--- src/rtl/demux_stream.sv ---
// Registered 1-to-OUT_NUM stream demultiplexer with a single-entry output stage.
// Words whose select is beyond the last channel are consumed, dropped and counted.
module demux_stream #(
    parameter int SEL_WIDTH = 4,
    parameter int OUT_NUM   = 16,
    parameter int IN_WIDTH  = 32
) (
    input  logic                 clk,
    input  logic                 rst,
    input  logic                 in_valid,
    output logic                 in_ready,
    input  logic [SEL_WIDTH-1:0] in_sel,
    input  logic [IN_WIDTH-1:0]  in_data,
    output logic [OUT_NUM-1:0]   out_valid,
    input  logic [OUT_NUM-1:0]   out_ready,
    output logic [IN_WIDTH-1:0]  out_data,
    output logic                 err_pulse,
    output logic [7:0]           err_count
);

    localparam logic [31:0] OUT_NUM_W = 32'(OUT_NUM);

    typedef enum logic {EMPTY, FULL} state_t;

    state_t state;
    logic   in_range;
    logic   accept;
    logic   drain;

    function automatic logic [OUT_NUM-1:0] sel_onehot(input logic [SEL_WIDTH-1:0] sel);
        logic [OUT_NUM-1:0] oh;
        oh = '0;
        for (int k = 0; k < OUT_NUM; k++) begin
            if (32'(k) == 32'(sel)) oh[k] = 1'b1;
        end
        return oh;
    endfunction

    function automatic logic [7:0] sat_inc(input logic [7:0] cnt);
        return (cnt == 8'hFF) ? cnt : cnt + 8'd1;
    endfunction

    // out_valid is one-hot of the held select while FULL, so masking the
    // ready vector with it picks out exactly the selected consumer's ready.
    assign in_range = 32'(in_sel) < OUT_NUM_W;
    assign drain    = (state == FULL) && ((out_valid & out_ready) != '0);
    assign in_ready = !rst && ((state == EMPTY) || drain);
    assign accept   = in_valid && in_ready;

    always_ff @(posedge clk or posedge rst) begin
        if (rst) begin
            state     <= EMPTY;
            out_valid <= '0;
            out_data  <= '0;
            err_pulse <= 1'b0;
            err_count <= 8'd0;
        end else begin
            err_pulse <= accept && !in_range;
            if (accept && !in_range) begin
                err_count <= sat_inc(err_count);
            end
            // A dropped word leaves the output stage exactly as if nothing was accepted.
            if (accept && in_range) begin
                state     <= FULL;
                out_valid <= sel_onehot(in_sel);
                out_data  <= in_data;
            end else if (drain) begin
                state     <= EMPTY;
                out_valid <= '0;
            end
        end
    end

endmodule
--- config.mk ---
export PLATFORM = asap7
export DESIGN_NAME = demux_stream
export DESIGN_NICKNAME = d
export VERILOG_FILES = /design/src/rtl/demux_stream.sv
export SDC_FILE = /design/constraint.sdc
export NUM_CORES = 1
export LEC_CHECK = 0
export BUFFER_PORTS_ARGS = -buffer_cell BUFx3_ASAP7_75t_R
export CAP_MARGIN = 20
export CORE_ASPECT_RATIO = 0.9
export CORE_MARGIN = 2
export CORE_UTILIZATION = 54
export CORNER = TC
export DETAILED_ROUTE_END_ITERATION = 7
export GPL_TIMING_DRIVEN = 0
export HOLD_SLACK_MARGIN = 5.0
export PLACE_DENSITY = 0.9
export SLEW_MARGIN = 5
export SYNTH_ARGS = -nofsm -noshare
export SYNTH_HDL_FRONTEND = slang
export SYNTH_SLANG_ARGS = --single-unit
--- constraint.sdc ---
# times in ps, capacitances in fF
create_clock -name clk -period 670 [get_ports clk]
set_input_delay 0 -clock clk [delete_from_list [all_inputs] [get_ports clk]]
set_output_delay 0 -clock clk [all_outputs]
set_load 0.5 [all_outputs]
==> results of run 1 <==
==> synth_stat cells <==
master / n / area share
BUFx2_ASAP7_75t_R: 13 / 0.026
AOI22x1_ASAP7_75t_R: 32 / 0.13
DFFASRHQNx1_ASAP7_75t_R: 49 / 0.51
NOR2x1_ASAP7_75t_R: 34 / 0.081
INVx2_ASAP7_75t_R: 9 / 0.014
NAND3x2_ASAP7_75t_R: 1 / 0.0080
AO32x1_ASAP7_75t_R: 11 / 0.035
NAND2x1_ASAP7_75t_R: 2 / 0.0048
BUFx3_ASAP7_75t_R: 4 / 0.0096
INVx1_ASAP7_75t_R: 44 / 0.053
AND3x1_ASAP7_75t_R: 3 / 0.0072
BUFx12f_ASAP7_75t_R: 3 / 0.022
TIELOx1_ASAP7_75t_R: 1 / 0.0012
BUFx4f_ASAP7_75t_R: 1 / 0.0032
AO221x1_ASAP7_75t_R: 4 / 0.016
AO32x2_ASAP7_75t_R: 5 / 0.018
AO31x2_ASAP7_75t_R: 2 / 0.013
BUFx6f_ASAP7_75t_R: 1 / 0.0040
AO22x1_ASAP7_75t_R: 4 / 0.014
AND2x2_ASAP7_75t_R: 10 / 0.024
NOR2x2_ASAP7_75t_R: 2 / 0.0080
TIEHIx1_ASAP7_75t_R: 1 / 0.0012
==> critical path: stages (launching register included) <==
cell and delay (ps):
DFFASRHQNx1_ASAP7_75t_R 67, INVx2_ASAP7_75t_R 15, AO22x1_ASAP7_75t_R 31, AO221x1_ASAP7_75t_R 32, NOR2x2_ASAP7_75t_R 21, NAND3x2_ASAP7_75t_R 29
BUFx3_ASAP7_75t_R 35, AND2x2_ASAP7_75t_R 26, BUFx3_ASAP7_75t_R 18
==> power by group through the flow <==
stage / registers, W / clock network [W] / logic (W)
final: 0.000145 / 0.0000402 / 0.000203
after global routing: 0.000146 / 0.0000421 / 0.000213
after CTS: 0.000143 / 0.0000393 / 0.000196
after detailed placement: 0.000146 / 0 / 0.000184
after global placement: 0.000145 / 0 / 0.000182
after floorplan: 0.000143 / 0 / 0.000116
==> routing by layer <==
layer / up-vias / GRT usage / wire length (um)
M2: 1901 / 0.187 / 368
M6: 0 / 0 / 0
M1: 1274 / - / -
M7: - / 0 / 0
M5: 0 / 0.0332 / 73
M3: 379 / 0.211 / 645
M4: 62 / 0.0413 / 172
==> worst max-delay path by stage <==
stage / slack (ps) / startpoint / to
detailed placement: 329 / rst / out_valid[3]
CTS: 348 / out_valid[8] / in_ready
floorplan: 391 / rst / out_valid[1]
finish: 338 / out_valid[8] / in_ready
global placement: 333 / rst / out_valid[1]
global route: 332 / out_valid[8] / in_ready
==> placed cells by master (no fill, tap or decap), types with 4 or more instances in the layout <==
cell                       n
AO221x1_ASAP7_75t_R        4
TIELOx1_ASAP7_75t_R        9
AND2x2_ASAP7_75t_R        10
TIEHIx1_ASAP7_75t_R       49
AO32x2_ASAP7_75t_R         5
AO32x1_ASAP7_75t_R        11
BUFx3_ASAP7_75t_R        107
AOI22x1_ASAP7_75t_R       32
DFFASRHQNx1_ASAP7_75t_R   49
AO22x1_ASAP7_75t_R         4
INVx2_ASAP7_75t_R          9
NOR2x1_ASAP7_75t_R        34
BUFx2_ASAP7_75t_R        135
INVx1_ASAP7_75t_R         44
==> sequential cells by signal (all words and copies together) (netlist names) <==
register,count
state,1
out_data,32
out_valid,16
==> area by class of cell <==
type	instances	area (um2)	area share
sequential	49	18.6	0.317
timing repair buffer	219	17.5	0.298
tie	58	2.54	0.0432
tap	56	1.63	0.0278
clock buffer	7	0.612	0.0104
multi-input combinational	110	13.0	0.222
buffer	22	2.35	0.0400
inverter	53	2.45	0.0417
==> repair_timing <==
item | 4_1_cts | 5_1_grt
setup buffers | 0 | 0
hold buffers | 103 | 13
endpoints found under the hold margin | 97 | 64
==> cells by family after synthesis <==
kind of cell           count (synthesis)
buffers and inverters                 75
AO/OA/AOI/OAI                         58
AND/OR/NAND/NOR                       52
other                                  2
flip-flops                            49
==> metrics by stage <==
stage / setup slack (ps) / std cells / power [W] / utilization
finish: 338 / 574 / 0.000388 / 0.904
global route: 332 / 574 / 0.000401 / 0.904
CTS: 348 / 561 / 0.000378 / 0.889
detailed placement: 329 / 451 / 0.000329 / 0.764
global placement: 333 / 451 / 0.000326 / 0.764
floorplan: 391 / 292 / 0.000259 / -
==> results.md, run 1 <==
* I/O pin count at 113
* Final weighted congestion of routability-driven global placement at 0.536
* Minimum clock period after layout at 332 ps
* Unrepaired setup endpoints after global routing: no
* Insertion delay to the later sink of the worst-skew pair at 57 ps
* DRC violation count after routing at 0
* Fraction of power consumed by sequential logic at 0.373
* Final HPWL from detailed placement at 740 um
* Final net count at 573
* Startpoint class of the critical path: flip-flop
* Final instance area at 58.7 um2
* Avg Inst Size Synth at 0.155 um2
* Number of max-slew violations in the final report at 0
* Sum of overflow across all layers after global routing at 0
* Via/cell ratio at 6.30
* Wire length of the first global-routing pass at 1.86 mm
* Transition time of the tightest slew-check pin at 233 ps
* Maximum number of pins on one net before global-route repair at 55
* Total of flip-flops plus latches after synthesis at 49
* Number of failing setup endpoints in the final timing report at 0
* CTS tree: built
* N_diodes at 0
* Average wire per standard cell at 2.19 um
* Run status: finished clean
* Tcrit/Tclk final at 0.495
* Upper clock frequency limit at 3020 MHz
* Fill cell total of the finished layout at 211
* Endpoint of the most critical register-to-register path: out_valid[0]
* Share of the synthesized area in compound gates (AO/OA/AOI/OAI) at 0.224
* Via count of the first global-routing pass at 3,418
* Number of vias in the routed layout at 3,616
* Share of post-route cells with drive strength above 1 at 0.535
* Critical path fanouts, max at 10
* TritonCTS sink count at 49
* Die span in y at 11.8 um
* Crit Path Class: reg -> out
* Synthesized-area fraction occupied by adder cells at 0
* Routed Wire Length at 1.26 mm
* GRT Overall Usage at 0.0972
* XOR/XNOR Fraction of Synth Area at 0
* Simple-gate share of the synthesized area at 0.133
* Proportion of synthesized chip area in sequential cells at 0.509
* Area of the placeable core at 64.9 um2
* TritonCTS Buffers at 5
* Worst hold path cell count at 6
* Initial cell density of the core at 0.562
* Data required, critical path at 670 ps
* Cell variety after synth at 22
* Worst reg-to-reg setup slack at 369 ps
* Count of mapped cells out of synthesis at 236
* Clock share of power at 0.104
* CP Data Arrival Time at 332 ps
* Combinational share of power at 0.523
* Depth of the CTS H-tree at 2
* Final Skew at 5.88 ps
* Worst flop-to-flop path startpoint: out_valid[8]
* Sw Ratio at 0.397
* Post-synthesis to final-layout area growth at 60.7%
* Netlist area before placement at 36.5 um2
* End point of the most critical hold path: out_data[27]
* Input/output buffers at 103
* Net switching power figure at 0.000154 W
* Worst R2R Path Depth at 8
* First drt pass iteration count at 4
* Kind of capture point of the worst setup path: output port
* Pwr per Cell Area at 6610 nW/um2
* Number of gates resized after cts at 0
* Remaining antenna violation count at 0
* Area after DPL at 49.6 um2
* Number of warnings reported in the yosys synthesis log at 1
* Standard-cell row count at 28
* Die ar. at 149 um2
* Largest family of logic cells by synthesized area: compound AO/OA/AOI/OAI gates
* Clock transition at the register clock pins on the worst setup and hold paths after CTS at 42 ps
* Max rail drop VDD at 0.00230 V
* Drt initial violations at 91
* Total leakage power at 47.7 nW
* Class of the tightest hold or removal check: in -> reg
* Root cell of the clock tree: BUFx2_ASAP7_75t_R
* Bufs on Longest Clock Path at 2
* Final hold vios at 0
* Hold Crit Start: in_data[27]
* Width of the die at 12.7 um
* Setup TNS at 0 ps
* Hold slack at 5.95 ps
* Relative slew slack at 0.272
* Number of maximum-capacitance violations at 0
* Int Pwr at 0.000234 W
(Power assumes the default switching activity.)
==> inputs of run 2 (changes only) <==
--- a/config.mk
+++ b/config.mk
@@ -5,16 +5,17 @@
 export SDC_FILE = /design/constraint.sdc
 export NUM_CORES = 1
 export LEC_CHECK = 0
+export ABC_AREA = 1
 export BUFFER_PORTS_ARGS = -buffer_cell BUFx3_ASAP7_75t_R
 export CAP_MARGIN = 20
 export CORE_ASPECT_RATIO = 0.9
 export CORE_MARGIN = 2
-export CORE_UTILIZATION = 54
+export CORE_UTILIZATION = 47
 export CORNER = TC
 export DETAILED_ROUTE_END_ITERATION = 7
 export GPL_TIMING_DRIVEN = 0
 export HOLD_SLACK_MARGIN = 5.0
-export PLACE_DENSITY = 0.9
+export PLACE_DENSITY = 0.81
 export SLEW_MARGIN = 5
 export SYNTH_ARGS = -nofsm -noshare
 export SYNTH_HDL_FRONTEND = slang
==> constraint.sdc (replaced) <==
# times in ps, capacitances in fF
create_clock -name clk -period 275 [get_ports clk]
set_input_delay 0 -clock clk [delete_from_list [all_inputs] [get_ports clk]]
set_output_delay 0 -clock clk [all_outputs]
set_load 0.5 [all_outputs]
==> run 2 against run 1 <==
Non-clock buffer count up 36. Sequential share of layout area down 6.8 points. The run now ends with setup timing unresolved. Clock skew up 0.93 ps. Register-to-register slack worse by 400 ps. Clock power rose to 2.6 times the previous value.
==> results.md, run 2 <==
* Final HPWL from detailed placement at 840 um (+13%)
* Avg Inst Size Synth at 0.144 um2 (-6.6%)
* Initial cell density of the core at 0.483 (-0.0797)
* Failing checks: setup timing
* Wire length of the first global-routing pass at 1.92 mm (+3.4%)
* Biggest area consumer among synthesized cells: DFFASRHQNx1_ASAP7_75t_R
* Via/cell ratio at 5.99 (-5.0%)
* Netlist area before placement at 43.2 um2 (+18%)
* Data required, critical path at 313 ps (-357 ps)
* Root cell of the clock tree: BUFx2_ASAP7_75t_R
* Most used cells in the layout excluding fill and tap cells: BUFx2_ASAP7_75t_R, BUFx3_ASAP7_75t_R, INVx1_ASAP7_75t_R, OAI21x1_ASAP7_75t_R
* Tcrit/Tclk final at 1.10
* Maximum number of pins on one net before global-route repair at 51 (-7.3%)
* I/O pin count at 113 (unchanged)
* Final instance area at 74.8 um2 (+28%)
* Largest reg by FF count: out_data
* Fill cell total of the finished layout at 325 (+54%)
* Register area at 18.6 um2 (unchanged)
* Input/output buffers at 100 (-2.9%)
* Startpoint class of the critical path: flip-flop
* Depth of the CTS H-tree at 2 (unchanged)
* Die ar. at 185 um2 (+24%)
* Run status: finished, violations left
* Insertion delay to the later sink of the worst-skew pair at 58 ps (+2 ps)
* Critical path fanouts, max at 5 (-5)
* Async S/R FF share, synth at 1.00 (unchanged)
* DRC violation count after routing at 0 (unchanged)
* N_diodes at 0 (unchanged)
* CTS tree: built
* Final weighted congestion of routability-driven global placement at 0.534 (-0.30%)
* Final hold vios at 0 (unchanged)
* TritonCTS Buffers at 5 (unchanged)
* Max rail drop VDD at 0.00754 V (+230%)
* Width of the die at 14.1 um (+11%)
* Clock transition at the register clock pins on the worst setup and hold paths after CTS at 45 ps (+4 ps)
* Upper clock frequency limit at 3300 MHz
* GRT Overall Usage at 0.0812 (-0.0160)
* Registers with the most flip-flops: out_data (32), out_valid (16), state (1)
* Standard-cell row count at 33 (+18%)
* Drt initial violations at 80 (-12%)
* Pwr per Cell Area at 14,900 nW/um2 (+130%)
* Transition time of the tightest slew-check pin at 217 ps (-15.8 ps)
* Sum of overflow across all layers after global routing at 0 (unchanged)
* Multi-input gate area in the final layout at 23.4 um2 (+79%)
* Finished Core Util at 0.836 (-0.0679)
* Final Skew at 6.81 ps (+0.931 ps)
* Proportion of synthesized chip area in sequential cells at 0.430 (-0.0788)
* Die span in y at 13.1 um (+11%)
* Most used flip-flop cell after synthesis: DFFASRHQNx1_ASAP7_75t_R
* Post-synthesis to final-layout area growth at 73.2%
* TritonCTS sink count at 49 (unchanged)
* Count of mapped cells out of synthesis at 299 (+27%)
* Area share of the largest cell type after synthesis at 0.430 (-0.0788)
* Most common library cell in the layout ignoring fill and taps: BUFx2_ASAP7_75t_R
* Number of maximum-capacitance violations at 0 (unchanged)
* Class of the tightest hold or removal check: in -> reg
* Most frequent cells after synthesis: INVx1_ASAP7_75t_R, OAI21x1_ASAP7_75t_R, DFFASRHQNx1_ASAP7_75t_R, NAND3x1_ASAP7_75t_R, BUFx2_ASAP7_75t_R
* Most used standard cell by instance count after synthesis: INVx1_ASAP7_75t_R
* Synth area leaders: DFFASRHQNx1_ASAP7_75t_R, NAND3x1_ASAP7_75t_R, OAI21x1_ASAP7_75t_R
* Total leakage power at 63.3 nW (+33%)
* Number of max-slew violations in the final report at 0 (unchanged)
* Remaining antenna violation count at 0 (unchanged)
* Average wire per standard cell at 2.07 um (-5.7%)
* Number of failing setup endpoints in the final timing report at 50 (+50)
* Setup ws final at -28.1 ps (-367 ps)
* Share of post-route cells with drive strength above 1 at 0.529 (-0.00543)
* Kind of capture point of the worst setup path: flip-flop
* CP Data Arrival Time at 342 ps (+10 ps)
* Minimum clock period after layout at 303 ps
* Cell variety after synth at 18 (-18%)
* Total power draw at 0.00112 W (+190%)
* Bufs on Longest Clock Path at 2 (unchanged)
* Via count of the first global-routing pass at 3,852 (+13%)
* Crit Path Class: reg -> reg
* Final net count at 668 (+17%)
* Unrepaired setup endpoints after global routing: yes
* Relative slew slack at 0.322 (+0.0493)
* First drt pass iteration count at 4 (unchanged)
* Total of flip-flops plus latches after synthesis at 49 (unchanged)
* Area of the placeable core at 89.5 um2 (+38%)
* Area after DPL at 56.5 um2 (+14%)
* Number of vias in the routed layout at 4,070 (+13%)
* Number of warnings reported in the yosys synthesis log at 1 (unchanged)
* Routed Wire Length at 1.41 mm (+12%)
* Max FFs per register at 32 (unchanged)
-- run 2: changes by cell type in the layout (fill, tap and decap cells not counted), sizes merged, moves of 8 or more --
| cell | before | now |
|---|---|---|
| AOI22 | 32 | 8 |
| BUF | 248 | 283 |
| NAND2 | 2 | 19 |
| INV | 53 | 64 |
| NAND3 | 1 | 48 |
| AND3 | 3 | 16 |
| AND2 | 10 | 2 |
| OAI21 | 0 | 50 |
| NOR2 | 36 | 10 |
| AO32 | 16 | 0 |
-- run 2: power breakdown --
part / internal [W] / total, W / switching [W]
Combinational: 0.000332 / 0.000640 / 0.000308
Sequential: 0.000300 / 0.000372 / 0.0000713
Clock: 0.0000342 / 0.000103 / 0.0000691
-- run 2: routing by layer --
| layer | up-vias | routed length [um] | track usage |
|---|---|---|---|
| M6 | 0 | 0 | 0 |
| M4 | 61 | 151 | 0.0314 |
| M2 | 2218 | 444 | 0.163 |
| M1 | 1493 | - | - |
| M5 | 0 | 69 | 0.0263 |
| M3 | 298 | 740 | 0.174 |
| M7 | - | 0 | 0 |
-- run 2: worst paths after layout --
kind                            cells after the start    startpoint  slack, ps       endpoint
worst max-delay path                               11  out_valid[5]        -28   out_data[12]
worst min-delay path                                6   in_data[15]          7   out_data[15]
worst max register to register                     11  out_valid[5]        -28   out_data[12]
worst min register to register                      1   out_data[4]         54    out_data[4]
max in group asynchronous                           3           rst        222  out_valid[15]
min in group asynchronous                           3           rst         10          state
-- run 2: cell families (layout without fill, tap and decap cells) --
group / Yosys count / after routing / synth area share
and+or+nand+nor: 95 / 95 / 0.273
buffers and inverters: 88 / 347 / 0.112
AOI/OAI and AO/OA: 65 / 65 / 0.182
DFF: 49 / 49 / 0.430
other: 2 / 58 / 0.00202
-- run 2: stage by stage --
step / std cells / setup slack, ps / setup TNS [ps] / hold WS (ps)
CTS: 662 / -13.9 / -466 / 5.36
detailed placement: 521 / -26.4 / -1079 / 26.6
finish: 680 / -28.1 / -936 / 7.01
global placement: 521 / -23.0 / -942 / 26.2
floorplan: 355 / 0.257 / 0 / 9.11
global route: 680 / -37.1 / -1492 / 5.77
-- run 2: layout make-up --
cell class	instances	share of cell area
plain buffers	25	0.0396
clock buffers	6	0.00721
clock inverters	2	0.00214
inverters	62	0.0380
multi-input cells	160	0.313
flip-flops and latches	49	0.248
well taps	66	0.0257
tie cells	58	0.0339
repair buffers	252	0.292
-- run 2: critical path, cell delays in order, from the launching register on --
cell	delay, ps
DFFASRHQNx1_ASAP7_75t_R	72
INVx2_ASAP7_75t_R	13
BUFx3_ASAP7_75t_R	20
AOI22x1_ASAP7_75t_R	15
NAND2x1_ASAP7_75t_R	14
NOR2x1_ASAP7_75t_R	19
NAND2x1_ASAP7_75t_R	13
OAI21x1_ASAP7_75t_R	22
NOR2x2_ASAP7_75t_R	28
BUFx6f_ASAP7_75t_R	27
BUFx12f_ASAP7_75t_R	21
OAI21x1_ASAP7_75t_R	14
-- run 2: timing repair --
action / CTS / global route
hold buffers: 105 / 8
resized for setup: 39 / 39
cloned: 2 / 3
endpoints found under the setup margin: 48 / 50
hold endpoints to repair: 98 / 8
setup buffers: 26 / 8
pin swaps: 13 / 10
==> inputs of run 3 (changes only) <==
--- a/config.mk
+++ b/config.mk
@@ -8,14 +8,16 @@
 export ABC_AREA = 1
 export BUFFER_PORTS_ARGS = -buffer_cell BUFx3_ASAP7_75t_R
 export CAP_MARGIN = 20
+export CELL_PAD_IN_SITES_DETAIL_PLACEMENT = 1
+export CELL_PAD_IN_SITES_GLOBAL_PLACEMENT = 1
 export CORE_ASPECT_RATIO = 0.9
 export CORE_MARGIN = 2
-export CORE_UTILIZATION = 47
+export CORE_UTILIZATION = 36
 export CORNER = TC
 export DETAILED_ROUTE_END_ITERATION = 7
 export GPL_TIMING_DRIVEN = 0
 export HOLD_SLACK_MARGIN = 5.0
-export PLACE_DENSITY = 0.81
+export PLACE_DENSITY = 0.8
 export SLEW_MARGIN = 5
 export SYNTH_ARGS = -nofsm -noshare
 export SYNTH_HDL_FRONTEND = slang
==> constraint.sdc (replaced) <==
# times in ps, capacitances in fF
create_clock -name clk -period 275 [get_ports clk]
set_input_delay 55 -clock clk [delete_from_list [all_inputs] [get_ports clk]]
set_output_delay 55 -clock clk [all_outputs]
set_load 0.5 [all_outputs]
==> run 3 against run 2 <==
Via count shrank 18%. The run still ends with setup timing unresolved. Fmax is 8.3% lower. Largest cell class is now multi-input combinational cells. Power is 2.0% higher.
==> results.md, run 3 (synthesized netlist as in run 2, its figures left out) <==
* First element of the critical path: out_valid[9]
* Remaining antenna violation count at 0 (unchanged)
* Die ar. at 224 um2 (+21%)
* TritonCTS Buffers at 5 (unchanged)
* Transition time of the tightest slew-check pin at 219 ps (+1.54 ps)
* Routed Wire Length at 1.22 mm (-14%)
* Class of the tightest hold or removal check: in -> reg
* Number of maximum-capacitance violations at 0 (unchanged)
* Fill cell total of the finished layout at 809 (+150%)
* Critical path fanouts, max at 3 (-2)
* Insertion delay to the later sink of the worst-skew pair at 57 ps (about the same)
* GRT Overall Usage at 0.0611 (-0.0201)
* Average wire per standard cell at 2.12 um (+2.4%)
* Kind of capture point of the worst setup path: output port
* Relative slew slack at 0.317 (-0.00482)
* Area after DPL at 56.7 um2 (+0.41%)
* Area of the placeable core at 114 um2 (+28%)
* Root cell of the clock tree: BUFx4_ASAP7_75t_R
* CP Data Arrival Time at 276 ps (-66 ps)
* First drt pass iteration count at 4 (unchanged)
* Worst R2R Path Depth at 13 (+2)
* Failing checks: setup timing
* Number of failing setup endpoints in the final timing report at 49 (-2.0%)
* Unrepaired setup endpoints after global routing: yes
* Run status: finished, violations left
* DRC violation count after routing at 0 (unchanged)
* Width of the die at 15.5 um (+10%)
* Worst flop-to-flop path startpoint: out_valid[9]
* Tcrit/Tclk final at 1.20 (+0.100)
* Wire length on M3 at 588 um (-21%)
* Share of post-route cells with drive strength above 1 at 0.434 (-0.0953)
* Hold Crit Start: in_data[5]
* CTS Hold Buffers Added at 0 (-100%)
* Upper clock frequency limit at 3020 MHz (-8.3%)
* Post-synthesis to final-layout area growth at 58.2%
* Via/cell ratio at 5.82 (-2.8%)
* Final net count at 555 (-17%)
* Pwr per Cell Area at 16,600 nW/um2 (+12%)
* Data required, critical path at 220 ps (-93 ps)
* M2 wire length at 437 um (-1.6%)
* Final hold vios at 0 (unchanged)
* Most used cells in the layout excluding fill and tap cells: BUFx3_ASAP7_75t_R, INVx1_ASAP7_75t_R, OAI21x1_ASAP7_75t_R, DFFASRHQNx1_ASAP7_75t_R, TIEHIx1_ASAP7_75t_R
* Minimum clock period after layout at 331 ps (+27.6 ps)
* N_diodes at 0 (unchanged)
* Wire length on M4 at 99 um (-34%)
* Setup ws final at -55.7 ps (-27.6 ps)
* Bufs on Longest Clock Path at 2 (unchanged)
* Initial cell density of the core at 0.378 (-0.105)
* Hold slack at 14.7 ps (+7.65 ps)
* Drt initial violations at 41 (-49%)
* Input/output buffers at 100 (unchanged)
* CTS tree: built
* TritonCTS sink count at 49 (unchanged)
* Standard-cell row count at 37 (+12%)
* Clock transition at the register clock pins on the worst setup and hold paths after CTS at 28 ps (-17 ps)
* Startpoint class of the critical path: flip-flop
* Number of vias in the routed layout at 3,341 (-18%)
* Final HPWL from detailed placement at 891 um (+6.1%)
* Worst hold path cell count at 3 (-3)
* Most common library cell in the layout ignoring fill and taps: BUFx3_ASAP7_75t_R
* Final weighted congestion of routability-driven global placement at 0.534 (-0.17%)
* Maximum number of pins on one net before global-route repair at 51 (unchanged)
* I/O pin count at 113 (unchanged)
* Wire length of the first global-routing pass at 1.77 mm (-7.8%)
* Finished Core Util at 0.598 (-0.238)
* Max rail drop VDD at 0.00401 V (-47%)
* Largest reg by FF count: out_data
* Total leakage power at 57.1 nW (-9.8%)
* Depth of the CTS H-tree at 2 (unchanged)
* Via count of the first global-routing pass at 3,283 (-15%)
* Sum of overflow across all layers after global routing at 0 (unchanged)
* Number of max-slew violations in the final report at 0 (unchanged)
* Registers with the most flip-flops: out_data (32), out_valid (16), state (1)
* Crit Path Class: reg -> out
* Setup TNS at -1272 ps (-336 ps)
* Die span in y at 14.4 um (+9.9%)
* Final Skew at 3.66 ps (-3.15 ps)
* Max FFs per register at 32 (unchanged)
* Final instance area at 68.4 um2 (-8.6%)
-- run 3: cell count changes in the layout (fill, tap and decap cells not counted) --
| cell | before | now |
|---|---|---|
| BUFx2_ASAP7_75t_R | 133 | 15 |
| BUFx8_ASAP7_75t_R | 1 | 0 |
| BUFx6f_ASAP7_75t_R | 9 | 11 |
| NAND3x2_ASAP7_75t_R | 28 | 34 |
| BUFx10_ASAP7_75t_R | 0 | 1 |
| BUFx4_ASAP7_75t_R | 0 | 5 |
| BUFx4f_ASAP7_75t_R | 0 | 1 |
| INVx4_ASAP7_75t_R | 1 | 0 |
| NAND3x1_ASAP7_75t_R | 20 | 14 |
| BUFx12f_ASAP7_75t_R | 11 | 14 |
| BUFx3_ASAP7_75t_R | 129 | 123 |
-- run 3: power breakdown --
group / total (W) / internal [W] / switching (W)
Clock: 0.000116 / 0.0000499 / 0.0000659
Sequential: 0.000370 / 0.000302 / 0.0000686
Combinational: 0.000651 / 0.000344 / 0.000307
Total: 0.00114 / 0.000695 / 0.000442
-- run 3: metal layers --
layer,GRT usage,vias to the layer above,part of all wire
M1,-,1262,-
M6,0,0,0
M2,0.132,1830,0.36
M7,0,-,0
M3,0.113,177,0.48
M5,0.0297,4,0.073
M4,0.0268,68,0.081
-- run 3: worst paths after layout --
kind | to | slack, ps
setup / recovery | in_ready | -56
hold / removal | out_data[5] | 15
setup reg to reg | out_valid[2] | -41
hold reg to reg | out_data[1] | 55
max in group asynchronous | out_data[29] | 185
min in group asynchronous | out_data[22] | 45
-- run 3: timing repair --
item	in CTS	in global routing
gates cloned	5	0
setup endpoints to repair	47	49
setup buffers	21	15
gates resized for setup	46	49
hold endpoints to repair	0	0
pin swaps	11	16
-- run 3: final cells by class --
cell class	count	area [um2]	share of cell area
Timing Repair Buffer	139	14.4	0.210
Inverter	62	2.84	0.0416
Sequential cell	49	18.6	0.272
Multi-Input combinational cell	160	24.2	0.354
Clock buffer	6	0.714	0.0105
Buffer	25	2.87	0.0420
Tap cell	74	2.16	0.0316
Tie cell	58	2.54	0.0371
Clock inverter	1	0.0729	0.00107
-- run 3: per-stage QoR --
step | worst slack, ps | cells | power, W
6_report | -55.7 | 574 | 0.00114
3_5_place_dp | -56.9 | 529 | 0.000825
5_1_grt | -66.6 | 574 | 0.00118
2_1_floorplan | 0.257 | 355 | 0.000631
4_1_cts | -55.4 | 562 | 0.00106
3_3_place_gp | -55.2 | 529 | 0.000816
-- run 3: worst max-delay path, cell delays in order, from the launching register on --
cell and delay (ps):
DFFASRHQNx1_ASAP7_75t_R 70, INVx2_ASAP7_75t_R 19, NAND2x1_ASAP7_75t_R 12, NAND2x1_ASAP7_75t_R 15
NOR2x1_ASAP7_75t_R 12, NAND2x1_ASAP7_75t_R 16, NOR2x1_ASAP7_75t_R 17, AOI21x1_ASAP7_75t_R 20
BUFx6f_ASAP7_75t_R 21, BUFx6f_ASAP7_75t_R 14
